<file path="config.mk">
export PLATFORM = ihp-sg13g2
export DESIGN_NAME = dmem_copy_engine
export DESIGN_NICKNAME = d
export VERILOG_FILES = /design/src/rtl/dmem_copy_engine_pkg.sv /design/src/rtl/dmem_copy_engine.sv
export SDC_FILE = /design/constraint.sdc
export NUM_CORES = 1
export LEC_CHECK = 0
export ABC_CLOCK_PERIOD_IN_PS = 2100
export BUFFER_PORTS_ARGS = -buffer_cell sg13g2_buf_2
export CAP_MARGIN = 20
export CORE_AREA = 20 20 123 126
export DETAILED_ROUTE_END_ITERATION = 16
export DIE_AREA = 0 0 143 146
export MAX_ROUTING_LAYER = Metal4
export PLACE_DENSITY = 0.79
export SLEW_MARGIN = 20
export SYNTH_ARGS = -nofsm -noshare
export SYNTH_HDL_FRONTEND = slang
export SYNTH_SLANG_ARGS = --single-unit
</file>
<file path="constraint.sdc">
create_clock -name clk -period 2.1 [get_ports clk]
set_clock_uncertainty 0.05 [all_clocks]
set_input_delay 0.525 -clock clk [delete_from_list [all_inputs] [get_ports clk]]
set_output_delay 0.525 -clock clk [all_outputs]
set_load 0.03 [all_outputs]
</file>
<file path="src/rtl/dmem_copy_engine_pkg.sv">
// Shared definitions for the data-memory copy/fill engine.
//   state_t      : engine FSM states
//   *_W_DEF      : default widths for address, data and transfer length
package dmem_copy_engine_pkg;

  localparam int unsigned ADDR_W_DEF = 4;
  localparam int unsigned DATA_W_DEF = 8;
  localparam int unsigned LEN_W_DEF  = 5;

  typedef enum logic [1:0] {
    ST_IDLE  = 2'd0,
    ST_READ  = 2'd1,
    ST_WRITE = 2'd2,
    ST_DONE  = 2'd3
  } state_t;

endpackage

</file>
<file path="src/rtl/dmem_copy_engine.sv">
// Data-memory copy/fill engine. Moves len words from src to dst (copy) or
// writes a constant pattern to dst (fill) through a single-port memory
// interface, in strictly ascending word order, and reports a mod-2^DATA_W
// checksum of the words written.
//
// Ports:
//   clk, rst_n   : clock, asynchronous active-low reset
//   start        : request pulse, honoured only while idle
//   fill         : 0 = copy src->dst, 1 = write pattern to dst
//   src, dst     : base addresses (latched at start)
//   len          : word count (latched at start, clamped to memory depth)
//   pattern      : fill value (latched at start)
//   E, WE, Addr, DI : memory enable, write enable, address, write data
//   DO           : memory read data, combinational from Addr
//   busy, done   : transfer in progress / one-cycle completion pulse
//   sum          : checksum of the words written by the last transfer
module dmem_copy_engine
  import dmem_copy_engine_pkg::*;
#(
  parameter int unsigned ADDR_W = ADDR_W_DEF,
  parameter int unsigned DATA_W = DATA_W_DEF,
  parameter int unsigned LEN_W  = LEN_W_DEF
) (
  input  logic              clk,
  input  logic              rst_n,
  input  logic              start,
  input  logic              fill,
  input  logic [ADDR_W-1:0] src,
  input  logic [ADDR_W-1:0] dst,
  input  logic [LEN_W-1:0]  len,
  input  logic [DATA_W-1:0] pattern,
  output logic              E,
  output logic              WE,
  output logic [ADDR_W-1:0] Addr,
  output logic [DATA_W-1:0] DI,
  input  logic [DATA_W-1:0] DO,
  output logic              busy,
  output logic              done,
  output logic [DATA_W-1:0] sum
);

  // Transfers longer than the memory would revisit words; cap at the depth.
  localparam logic [LEN_W-1:0] MAX_LEN = LEN_W'(2 ** ADDR_W);

  state_t            state_q, state_nx;
  logic              fill_q;
  logic [ADDR_W-1:0] src_q, dst_q;
  logic [LEN_W-1:0]  len_q, i_q, i_nx, i_inc, len_clamped;
  logic [DATA_W-1:0] pattern_q;

  logic              e_nx, we_nx, busy_nx, done_nx, load;
  logic [ADDR_W-1:0] addr_nx;
  logic [DATA_W-1:0] di_nx, sum_nx;

  assign len_clamped = (len > MAX_LEN) ? MAX_LEN : len;
  assign i_inc       = i_q + LEN_W'(1);

  // Outputs are registered: each branch sets up the memory cycle that the
  // *next* state will present, so E/WE/Addr/DI line up with state_q.
  always_comb begin
    state_nx = state_q;
    e_nx     = 1'b0;
    we_nx    = 1'b0;
    addr_nx  = Addr;   // held while the memory is disabled
    di_nx    = DI;
    busy_nx  = 1'b0;
    done_nx  = 1'b0;
    i_nx     = i_q;
    sum_nx   = sum;
    load     = 1'b0;
    case (state_q)
      ST_IDLE: begin
        if (start) begin
          load   = 1'b1;
          i_nx   = '0;
          sum_nx = '0;
          if (len_clamped == '0) begin
            state_nx = ST_DONE;
            done_nx  = 1'b1;
          end else if (fill) begin
            state_nx = ST_WRITE;
            e_nx     = 1'b1;
            we_nx    = 1'b1;
            addr_nx  = dst;
            di_nx    = pattern;
            busy_nx  = 1'b1;
          end else begin
            state_nx = ST_READ;
            e_nx     = 1'b1;
            addr_nx  = src;
            busy_nx  = 1'b1;
          end
        end
      end
      ST_READ: begin
        // DO is valid for the read address now; it becomes the write data.
        state_nx = ST_WRITE;
        e_nx     = 1'b1;
        we_nx    = 1'b1;
        addr_nx  = dst_q + i_q[ADDR_W-1:0];
        di_nx    = DO;
        busy_nx  = 1'b1;
      end
      ST_WRITE: begin
        sum_nx = sum + DI;
        i_nx   = i_inc;
        if (i_inc < len_q) begin
          e_nx    = 1'b1;
          busy_nx = 1'b1;
          if (fill_q) begin
            state_nx = ST_WRITE;
            we_nx    = 1'b1;
            addr_nx  = dst_q + i_inc[ADDR_W-1:0];
            di_nx    = pattern_q;
          end else begin
            state_nx = ST_READ;
            addr_nx  = src_q + i_inc[ADDR_W-1:0];
          end
        end else begin
          state_nx = ST_DONE;
          done_nx  = 1'b1;
        end
      end
      ST_DONE: state_nx = ST_IDLE;
      default: state_nx = ST_IDLE;
    endcase
  end

  always_ff @(posedge clk or negedge rst_n) begin
    if (!rst_n) begin
      state_q <= ST_IDLE;
      E       <= 1'b0;
      WE      <= 1'b0;
      Addr    <= '0;
      DI      <= '0;
      busy    <= 1'b0;
      done    <= 1'b0;
      sum     <= '0;
      i_q     <= '0;
    end else begin
      state_q <= state_nx;
      E       <= e_nx;
      WE      <= we_nx;
      Addr    <= addr_nx;
      DI      <= di_nx;
      busy    <= busy_nx;
      done    <= done_nx;
      sum     <= sum_nx;
      i_q     <= i_nx;
    end
  end

  // Transfer operands: pure data, captured only when a start is accepted.
  always_ff @(posedge clk) begin
    if (load) begin
      fill_q    <= fill;
      src_q     <= src;
      dst_q     <= dst;
      len_q     <= len_clamped;
      pattern_q <= pattern;
    end
  end

endmodule

</file>
# Word-level counts from Yosys, hierarchy flattened
# Index checks and enable logic that the tools add are counted.
totals:
  n_memories: 0
  out_inout_bits: 24
  latchBits: 0
  reg_bits: 52
  ram_bits: 0
  romBits: 0
  inputBits: 33
op_classes:
  n_reduce_logical: 7
  n_bitwise: 0
  n_addsub: 5
  div_mod_pow: 0
  order_cmp: 2
  n_mul: 0
  n_mux: 39
  eq_ne: 8
  shifts: 0
ops:
  columns: ["operator", "count"]
  rows:
  - ["$mux 8", 6]
  - ["$pmux 8 s3", 1]
  - ["$mux 4", 5]
  - ["$pmux 8 s2", 1]
  - ["$mux 1", 13]
  - ["$add 4x4->4", 3]
  - ["$pmux 4 s3", 1]
  - ["$mux 2", 5]
  - ["$mux 5", 2]
  - ["$ne 2x2->1 const B", 5]
  - ["$pmux 5 s2", 1]
  - ["$add 8x8->8", 1]
  - ["$pmux 2 s4", 1]
  - ["$pmux 1 s3", 2]
  - ["$reduce_and 6->1", 1]
  - ["$add 5x1->5 const B", 1]
  - ["$gt 5x5->1 const B", 1]
  - ["$logic_not 5->1", 1]
  - ["$lt 5x5->1", 1]
  - ["$eq 2x2->1 const B", 2]
  - ["$reduce_and 4->1", 1]
  - ["$reduce_bool 3->1", 1]
  - ["$eq 2x1->1 const B", 1]
  - ["$logic_not 2->1", 1]
  - ["other kinds (3)", 3]

# Logic depth before layout (Yosys ltp)
# Gate-level depths: netlist (run 1).
depth:
  depth_word: 6
  mapped_depth: 10
  ltp_nobuf: 7

# Worst setup path before layout (run 1)
# OpenSTA, ideal clock, no wires.
synth_path:
  path_kind: "input-to-reg"
  from: "input len[2]"
  to: "register DI[0]"
  stages: 8
  required_time_ps: 1932
  setup_slack_ps: 595
  path_buffers: 1
  arrival_ps: 1337
  setup_ps: 118
  path_cell_list: "nor4_1 -> nor2b_1 -> nor2_1 -> a21oi_1 -> o21ai_1 -> and2_2 -> buf_8 -> mux2_1"
synth_via:
  elab_chain_cells: 5
synth_lines:
  columns: ["item", "line", "text"]
  rows:
  - ["from (decl)", "dmem_copy_engine.sv:30", "input logic [LEN_W-1:0] len,"]
  - ["$gt 5x5->1", "dmem_copy_engine.sv:55", "assign len_clamped = (len > MAX_LEN) ? MAX_LEN : len;"]
  - ["$mux 5 *", "dmem_copy_engine.sv:55", null]
  - ["$logic_not 5->1 *", "dmem_copy_engine.sv:77", "if (len_clamped == '0) begin"]
  - ["$ne 2x2->1 (no line) *", null, null]
  - ["$reduce_and 6->1 (no line) *", null, null]
  - ["to (signal assigned)", "dmem_copy_engine.sv:145", "DI <= di_nx;"]
  - ["to (decl)", "dmem_copy_engine.sv:35", "output logic [DATA_W-1:0] DI,"]
# Mark *: on every way between the ends. The rest lies on a longest branch, timed or not.
# A chain may end at the register's enable or synchronous reset.

# Worst setup path after layout (run 1)
layout_path:
  from: "register i_q[0]"
  to: "register DI[0]"
layout_via:
  elab_chain_cells: 4
layout_lines:
  columns: ["item", "line", "text"]
  rows:
  - ["from (decl)", "dmem_copy_engine.sv:48", "logic [LEN_W-1:0] len_q, i_q, i_nx, i_inc, len_clamped;"]
  - ["from (signal assigned)", "dmem_copy_engine.sv:149", "i_q <= i_nx;"]
  - ["$add 5x1->5", "dmem_copy_engine.sv:56", "assign i_inc = i_q + LEN_W'(1);"]
  - ["$lt 5x5->1", "dmem_copy_engine.sv:107", "if (i_inc < len_q) begin"]
  - ["$ne 2x2->1 (no line)", null, null]
  - ["$reduce_and 6->1 (no line)", null, null]
# Every way passes these cells.

==> impl_metrics.ini, run 1 <==
[outcome]
status = complete, no violations

[floorplan]
die_w_um = 143
fp.dieH_um = 146
taps = 0
dieArea_um2 = 20880
core_um2 = 10480
ios = 57
core.rowCount = 27
initial_core_util_pct = 56.63

[global_routing]
gr-usage-all-layers_pct = 10.40
grt_pass1_wl_um = 17700
antenna_found_initial = 0
grt-ovfl-total = 0
grt_max_degree = 9
grt_pass1_vias = 2816

[sta]
fanout_violations = 0
period_minus_slack_ps = 1780
setup-tns-final_ps = 0
grt_setup_unrepaired = no
fin_crit_sh_pct = 84.76
final-hold-violation-count = 0
slew_headroom_pct = 88.48
maxSlewViolCount = 0
fmax_ghz = 0.5618
setup_viol = 0
tightest_slew_ps = 288.8

[synthesis]
synth_warnings = 1
synth_flop_cell = dfrbpq_1
netlist_instances = 370
syn_area_um2 = 5937
yosys-top-cells-area = dfrbpq_1 (43%), mux2_1 (14%), o21ai_1 (6.9%)
syn_avg_cell_area_um2 = 16.05
yosys.area.top_type = dfrbpq_1
yosysUniqueCellTypes = 32
yosysSeqAreaShare_pct = 42.91
synth-seq-cells = 52
yosysTopAreaCellShare_pct = 42.91

[finish]
diodes = 0
drive_above_1_share_pct = 14.75
fin_util_pct = 63.66
nFillCells = 560
final_common_cell = buf_2
area_growth_pct = 12.41
nNetsFinal = 492
final_cell_mix = buf_2 (57), dfrbpq_1 (52), o21ai_1 (45), mux2_1 (45), nand2_1 (34)

[detailed_routing]
drc = 0
first_pass_iters = 4
drt-vias-per-instance = 6.098
drt_iter0_markers = 153
drt-wirelength-per-cell_um = 24.20
drt-total-wl_um = 11160
dr_total_vias = 2811
ant_nets = 0

[power]
powerDensity_nw_per_um2 = 730.2
peakVddDrop_mv = 5.808
leakage_nw = 269.0

[critical_path]
path_class = register to register
max_stage_delay_ps = 250
cp_max_fo = 8
rrSetupSlack_ps = 320
crit_path_cell_trace = and3_2 -> xnor2_1 -> o21ai_1 -> a22oi_1 -> or2_1 -> and2_2 -> buf_1 -> mux2_1
critical_path.slowest_cell = dfrbpq_1
arrival_ps = 1860
critical_path_required_ps = 2180
end_kind = register
worst_setup_path_start_kind = register

[clocking]
hold_buffers = 0
cts_root_buffer = buf_4
cts.path.max_buffers = 2
htreeDepth = 3
cts_tree = built
cts.sinks = 52
cts_setup_buffers = 0
clk_pin_slew_ps = 50
clk-insertion-delay-late_ps = 240
numCtsBuffers = 9
cts_resized = 0

[placement]
hpwl_um = 8877
io_buffers = 56
place_congestion = 0.6191

[run]
maxCapViolCount = 0

[min_path]
hold_class = register to register
-- critical path, delay by kind of cell (launching register included) --
| family | cells | cell delay [ps] |
|---|---|---|
| and+or+nand+nor | 3 | 530 |
| DFF | 1 | 250 |
| xor gates and xnor gates | 1 | 250 |
| buffers and inverters | 1 | 170 |
| muxes | 1 | 200 |
| AOI/OAI and AO/OA | 2 | 230 |
-- routing by layer --
metal / wire (um) / vias to the layer above / global-route usage (%) / share of wire (%)
Metal2: 6085 / 1262 / 19.19 / 55
Metal1: - / 1486 / - / -
Metal3: 4794 / 63 / 11.60 / 43
Metal5: 0 / - / - / 0
Metal4: 276 / 0 / 0.08741 / 2.5
-- metrics by stage --
step           setup WS [ps]  area [um^2]  std cells  total power (W)  hold WS [ps]
3_5_place_dp           263.8         6521        448         0.004489         240.5
5_1_grt                196.1         6673        461         0.005181         284.0
3_3_place_gp           291.0         6521        448         0.004407         234.8
2_1_floorplan          595.2         6089        391         0.003987         212.1
6_report               320.0         6673        461         0.004873         248.7
4_1_cts                342.3         6673        461         0.004878         253.2
-- worst paths after layout --
path	end	start	depth (start not counted)
worst min-delay path	len_q[0]	len_q[0]	2
min in group asynchronous	sum[5]	rst_n	1
worst min register to register	len_q[0]	len_q[0]	2
worst max-delay path	DI[0]	i_q[0]	8
max in group asynchronous	state_q[0]	rst_n	3
worst max register to register	DI[0]	i_q[0]	8
-- synthesized netlist by cell type (2+ instances only) --
cell type  count
nor4_1         3
nor2_1        30
and3_1         2
and2_1         4
buf_8          2
dfrbpq_1      52
a22oi_1        5
or3_1          4
inv_1         16
nand2_1       34
xnor2_1       17
or2_1          4
nor2b_1        3
nand3_1        5
mux2_1        45
nand2b_1      16
buf_1         16
a21o_1         8
nand4_1        6
o21ai_1       45
buf_2          4
a21oi_1       30
a221oi_1       6
nor3_1         3
or4_1          2
nand3b_1       2
-- state kept, by name, indices dropped and copies added, names as in the netlist --
signal	count
DI	8
pattern_q	8
sum	8
i_q	5
len_q	5
Addr	4
dst_q	4
src_q	4
state_q	2
WE	1
busy	1
done	1
fill_q	1
-- area by class of cell --
| cell class | instances | area, um^2 | share of cell area, % |
|---|---|---|---|
| Inverter | 16 | 87.09 | 1.305 |
| Timing Repair Buffer | 81 | 691.3 | 10.36 |
| Clock inverter | 4 | 21.77 | 0.3263 |
| Multi-Input combinational cell | 277 | 3035 | 45.49 |
| Sequential cell | 52 | 2547 | 38.17 |
| Clock buffer | 9 | 130.6 | 1.958 |
| Tie cell | 22 | 159.7 | 2.393 |
-- power breakdown --
part           internal, W  switching [W]  total [W]
clock             0.000164       0.000224   0.000388
sequential         0.00199       0.000295    0.00229
combinational     0.000995        0.00120    0.00220
total              0.00315        0.00172    0.00487
-- cells by family after synthesis --
| kind of cell | synth area share, % |
|---|---|
| AOI/OAI and AO/OA | 15.55 |
| xor gates and xnor gates | 4.401 |
| buffers and inverters | 5.838 |
| DFF | 42.91 |
| muxes | 13.75 |
| other | 0.1223 |
| and+or+nand+nor | 17.42 |
Note: power is estimated with default switching activity, not from simulation.
==> inputs of run 2 (changes only) <==
ABC_CLOCK_PERIOD_IN_PS = 1830   (was 2100)
clock period = 1.83 ns   (was 2.1 ns; I/O delays follow)
==> run 2 against run 1 <==
Against the previous run: worst setup slack lost 170 ps; core utilization grew 0.35 points; sequential power grew 14%; clock power grew 11%; highest routed layer unchanged; fmax grew 5.7%; hold slack is essentially flat; final cell count grew 0.87%; largest cell class unchanged; power grew 14%; register-to-register slack lost 170 ps; sequential cell count is the same; combinational power grew 14%.
==> impl_metrics.ini, run 2 (synthesized netlist as in run 1, its figures left out) <==
[detailed_routing]
ant_nets = 0
drt-total-wl_um = 10730
drc = 0
drt-vias-per-instance = 5.963
dr_total_vias = 2773
drt-wirelength-per-cell_um = 23.07
drt_iter0_markers = 175
first_pass_iters = 4

[clocking]
cts_tree = built
clk-insertion-delay-late_ps = 240
clk_pin_slew_ps = 50
numCtsBuffers = 9
cts.path.max_buffers = 2
cts_setup_buffers = 0
htreeDepth = 3
cts.sinks = 52
cts_resized = 0
cts_root_buffer = buf_4
hold_buffers = 0

[power]
peakVddDrop_mv = 9.747
powerDensity_nw_per_um2 = 827.1
leakage_nw = 265.7

[floorplan]
core.rowCount = 27
dieArea_um2 = 20880
fp.dieH_um = 146
die_w_um = 143
ios = 57
core_um2 = 10480
taps = 0
initial_core_util_pct = 56.63

[sta]
setup-tns-final_ps = 0
period_minus_slack_ps = 1683
grt_setup_unrepaired = no
fanout_violations = 0
worst_slack_ps = 146.8
fmax_ghz = 0.5941
maxSlewViolCount = 0
final-hold-violation-count = 0
slew_headroom_pct = 87.11
fin_crit_sh_pct = 91.98
setup_viol = 0
tightest_slew_ps = 323.3

[finish]
final_common_cell = buf_2
fin_cells = 465
diodes = 0
nFillCells = 562
drive_above_1_share_pct = 14.84
area_growth_pct = 13.02
multi_input_area_um2 = 3035
nNetsFinal = 496
seqCellArea_um2 = 2547
largestRegisters = DI: 8 flops, pattern_q: 8 flops, sum: 8 flops
final_cell_mix = buf_2 (57), dfrbpq_1 (52), o21ai_1 (45), mux2_1 (45), nand2_1 (34)
finalInstanceArea_um2 = 6710

[placement]
dp_cells = 452
dp_slack_ps = 138.9
dpl-instance-area_um2 = 6557
place_congestion = 0.6249
hpwl_um = 8671
io_buffers = 56

[critical_path]
arrival_ps = 1750
max_stage_delay_ps = 260
end_kind = register
path_class = register to register
crit_buf_inv = 1
crit_family = simple AND/OR/NAND/NOR gates
crit_path_cell_trace = and3_2 -> xnor2_1 -> o21ai_1 -> a22oi_1 -> or2_1 -> and2_2 -> buf_2 -> mux2_1
critical_path.slowest_cell = dfrbpq_1
worst_setup_path_start_kind = register
cp_max_fo = 8
critical_path_required_ps = 1900

[outcome]
status = complete, no violations

[global_routing]
gr-usage-all-layers_pct = 10.02
grt-ovfl-total = 0
grt_pass1_vias = 2831
antenna_found_initial = 0
grt_pass1_wl_um = 17360
grt_max_degree = 9

[run]
maxCapViolCount = 0

[min_path]
hold_class = register to register
[run 2: cell type report]
class / instances / area share (%)
multi-input combinational: 277 / 45.24
timing repair buffer: 85 / 10.84
clock buffer: 9 / 1.947
tie: 22 / 2.380
sequential: 52 / 37.97
clock inverter: 4 / 0.3245
inverter: 16 / 1.298
[run 2: path summary, 6_finish.rpt]
kind,startpoint,end,slack [ps],cells past startpoint
worst min register to register,len_q[0],len_q[0],250,2
max in group asynchronous,rst_n,Addr[3],910,3
worst max-delay path,i_q[2],DI[0],150,8
worst max register to register,i_q[2],DI[0],150,8
min in group asynchronous,rst_n,DI[0],410,1
worst min-delay path,len_q[0],len_q[0],250,2
[run 2: power breakdown]
| part | internal (W) | switching, W |
|---|---|---|
| Clock | 0.000188 | 0.000244 |
| Combinational | 0.00116 | 0.00135 |
| Sequential | 0.00229 | 0.000331 |
[run 2: worst min-delay path, delay by kind of cell, from the launching register on]
family	cells	cell delay (ps)
compound gates	1	40
flops	1	190
simple gates	1	40
[run 2: metal layers]
metal	GRT usage, %	share of wire (%)	wire (um)	vias up
Metal1	-	-	-	1490
Metal3	11.50	44	4709	70
Metal4	0.3059	4.4	476	0
Metal2	17.85	52	5543	1213
Metal5	-	0	0	-
[run 2: through the flow]
step	util [%]	hold slack, ps	total power, W
after floorplan	-	212.1	0.004575
after global placement	62.55	241.7	0.005059
after CTS	64.00	256.4	0.005578
final	64.00	248.9	0.005550
after global routing	64.00	283.6	0.005908
after detailed placement	62.55	243.7	0.005142
==> inputs of run 3 (changes only) <==
PLACE_DENSITY = default   (was 0.79)
PLACE_DENSITY_LB_ADDON = 0.15   (was default)
==> run 3 against run 2 <==
Against the previous run: combinational power barely moved; non-clock buffer count is 4 lower; global-route usage is 0.19 points lower; highest routed layer unchanged; critical path type unchanged; sequential power barely moved; first-iteration DRC count shrank 11%.
==> impl_metrics.ini, run 3 (synthesized netlist as in run 1, its figures left out) <==
[outcome]
status = complete, no violations

[sta]
fanout_violations = 0
grt_setup_unrepaired = no
setup_viol = 0
tightest_slew_ps = 348.5
final-hold-violation-count = 0
worst_slack_ps = 190.1
fin_crit_sh_pct = 89.61
setup-tns-final_ps = 0
period_minus_slack_ps = 1640
slew_headroom_pct = 86.10
fmax_ghz = 0.6098
maxSlewViolCount = 0

[clocking]
hold_buffers = 0
cts_root_buffer = buf_4
cts.path.max_buffers = 2
cts_resized = 0
clk-insertion-delay-late_ps = 240
htreeDepth = 3
cts_setup_buffers = 0
clk_pin_slew_ps = 50
cts_tree = built
numCtsBuffers = 9
cts.sinks = 52

[finish]
multi_input_area_um2 = 3035
drive_above_1_share_pct = 14.75
area_growth_pct = 12.41
final_common_cell = buf_2
nNetsFinal = 492
final_cell_mix = buf_2 (57), dfrbpq_1 (52), o21ai_1 (45), mux2_1 (45), nand2_1 (34)
diodes = 0
nFillCells = 558
largestRegisters = DI: 8 flops, pattern_q: 8 flops, sum: 8 flops
fin_cells = 461
seqCellArea_um2 = 2547

[min_path]
hold_class = register to register

[critical_path]
arrival_ps = 1700
crit_path_cell_trace = buf_1 -> nand2_1 -> a221oi_1 -> a22oi_1 -> or2_1 -> and2_2 -> buf_1 -> o21ai_1
cp.depth = 8
crit_family = simple AND/OR/NAND/NOR gates
worst_setup_path_start_kind = register
critical_path.slowest_cell = dfrbpq_1
ff2ff_path_depth = 8
reg2reg_to = DI[3]
path_class = register to register
startpoint = i_q[0]
critical_path_required_ps = 1890
crit_buf_inv = 2
end_kind = register
max_stage_delay_ps = 260
crit_end = DI[3]
rrSetupSlack_ps = 190
r2r_start = i_q[0]
crit_top_cell = buf_1
cp_max_fo = 8

[detailed_routing]
drt-vias-per-instance = 5.861
drt-total-wl_um = 10700
ant_nets = 0
drt-wirelength-per-cell_um = 23.22
dr_total_vias = 2702
drc = 0
first_pass_iters = 4
drt_iter0_markers = 155

[power]
powerDensity_nw_per_um2 = 830.6
peakVddDrop_mv = 6.624
leakage_nw = 270.2
p_clk_share_pct = 7.9
comb_power_share_pct = 44.9
pwr-share-seq_pct = 47.3
p_int_w = 0.003615
switching_power_w = 0.001928
sw_frac_of_total_pct = 34.78

[floorplan]
die_w_um = 143
fp.dieH_um = 146
core.rowCount = 27
core_um2 = 10480
initial_core_util_pct = 56.63
ios = 57
dieArea_um2 = 20880
taps = 0

[global_routing]
grt-ovfl-total = 0
grt_pass1_wl_um = 16770
gr-usage-all-layers_pct = 9.829
antenna_found_initial = 0
grt_pass1_vias = 2702
grt_max_degree = 9

[placement]
place_congestion = 0.6082
io_buffers = 56
hpwl_um = 8587
dp_slack_ps = 136.4
dp_cells = 448

[run]
maxCapViolCount = 0
==> run 3: cell count changes in the layout (fill, tap and decap cells not counted) <==
cell,previous run,this run
buf_1,27,24
buf_4,10,9
==> run 3: metal layers <==
layer   global-route usage [%]  vias to the layer above  wire [um]  share of wire, %
Metal1                       -                     1477          -                 -
Metal2                   17.61                     1178       5747                54
Metal3                   11.27                       47       4699                44
Metal4                  0.2185                        0        257               2.4
Metal5                       -                        -          0                 0
==> run 3: cell type report <==
class                      instances  area share (%)
multi-input combinational        277           45.49
sequential                        52           38.17
timing repair buffer              81           10.36
tie                               22           2.393
clock buffer                       9           1.958
inverter                          16           1.305
clock inverter                     4          0.3263
==> run 3: power by group through the flow <==
stage	Combinational, W	Clock [W]	Sequential, W
2_1_floorplan	0.00185	0	0.00272
3_3_place_gp	0.00242	0	0.00263
5_1_grt	0.00272	0.000489	0.00267
6_report	0.00249	0.000437	0.00262
4_1_cts	0.00249	0.000452	0.00262
3_5_place_dp	0.00248	0	0.00265
==> run 3: worst min-delay path by stage <==
| stage | from | endpoint | depth (start not counted) |
|---|---|---|---|
| floorplan | len_q[0] | len_q[0] | 2 |
| global placement | len_q[0] | len_q[0] | 2 |
| detailed placement | len_q[0] | len_q[0] | 2 |
| CTS | len_q[0] | len_q[0] | 2 |
| global route | len_q[0] | len_q[0] | 2 |
| finish | len_q[0] | len_q[0] | 2 |
==> run 3: tightest hold or removal path: cells and delay by family, from the launching register on <==
kind / cells / cell delay [ps]
compound gates: 1 / 40
flops: 1 / 190
simple gates: 1 / 40
==> run 3: through the flow <==
stage          area (um^2)  util [%]  hold WS, ps  power (W)
4_1_cts               6673     63.66        247.4   0.005565
5_1_grt               6673     63.66        256.4   0.005881
3_5_place_dp          6521     62.20        234.0   0.005124
6_report              6673     63.66        242.3   0.005543
2_1_floorplan         6089         -        212.1   0.004575
3_3_place_gp          6521     62.20        229.6   0.005057
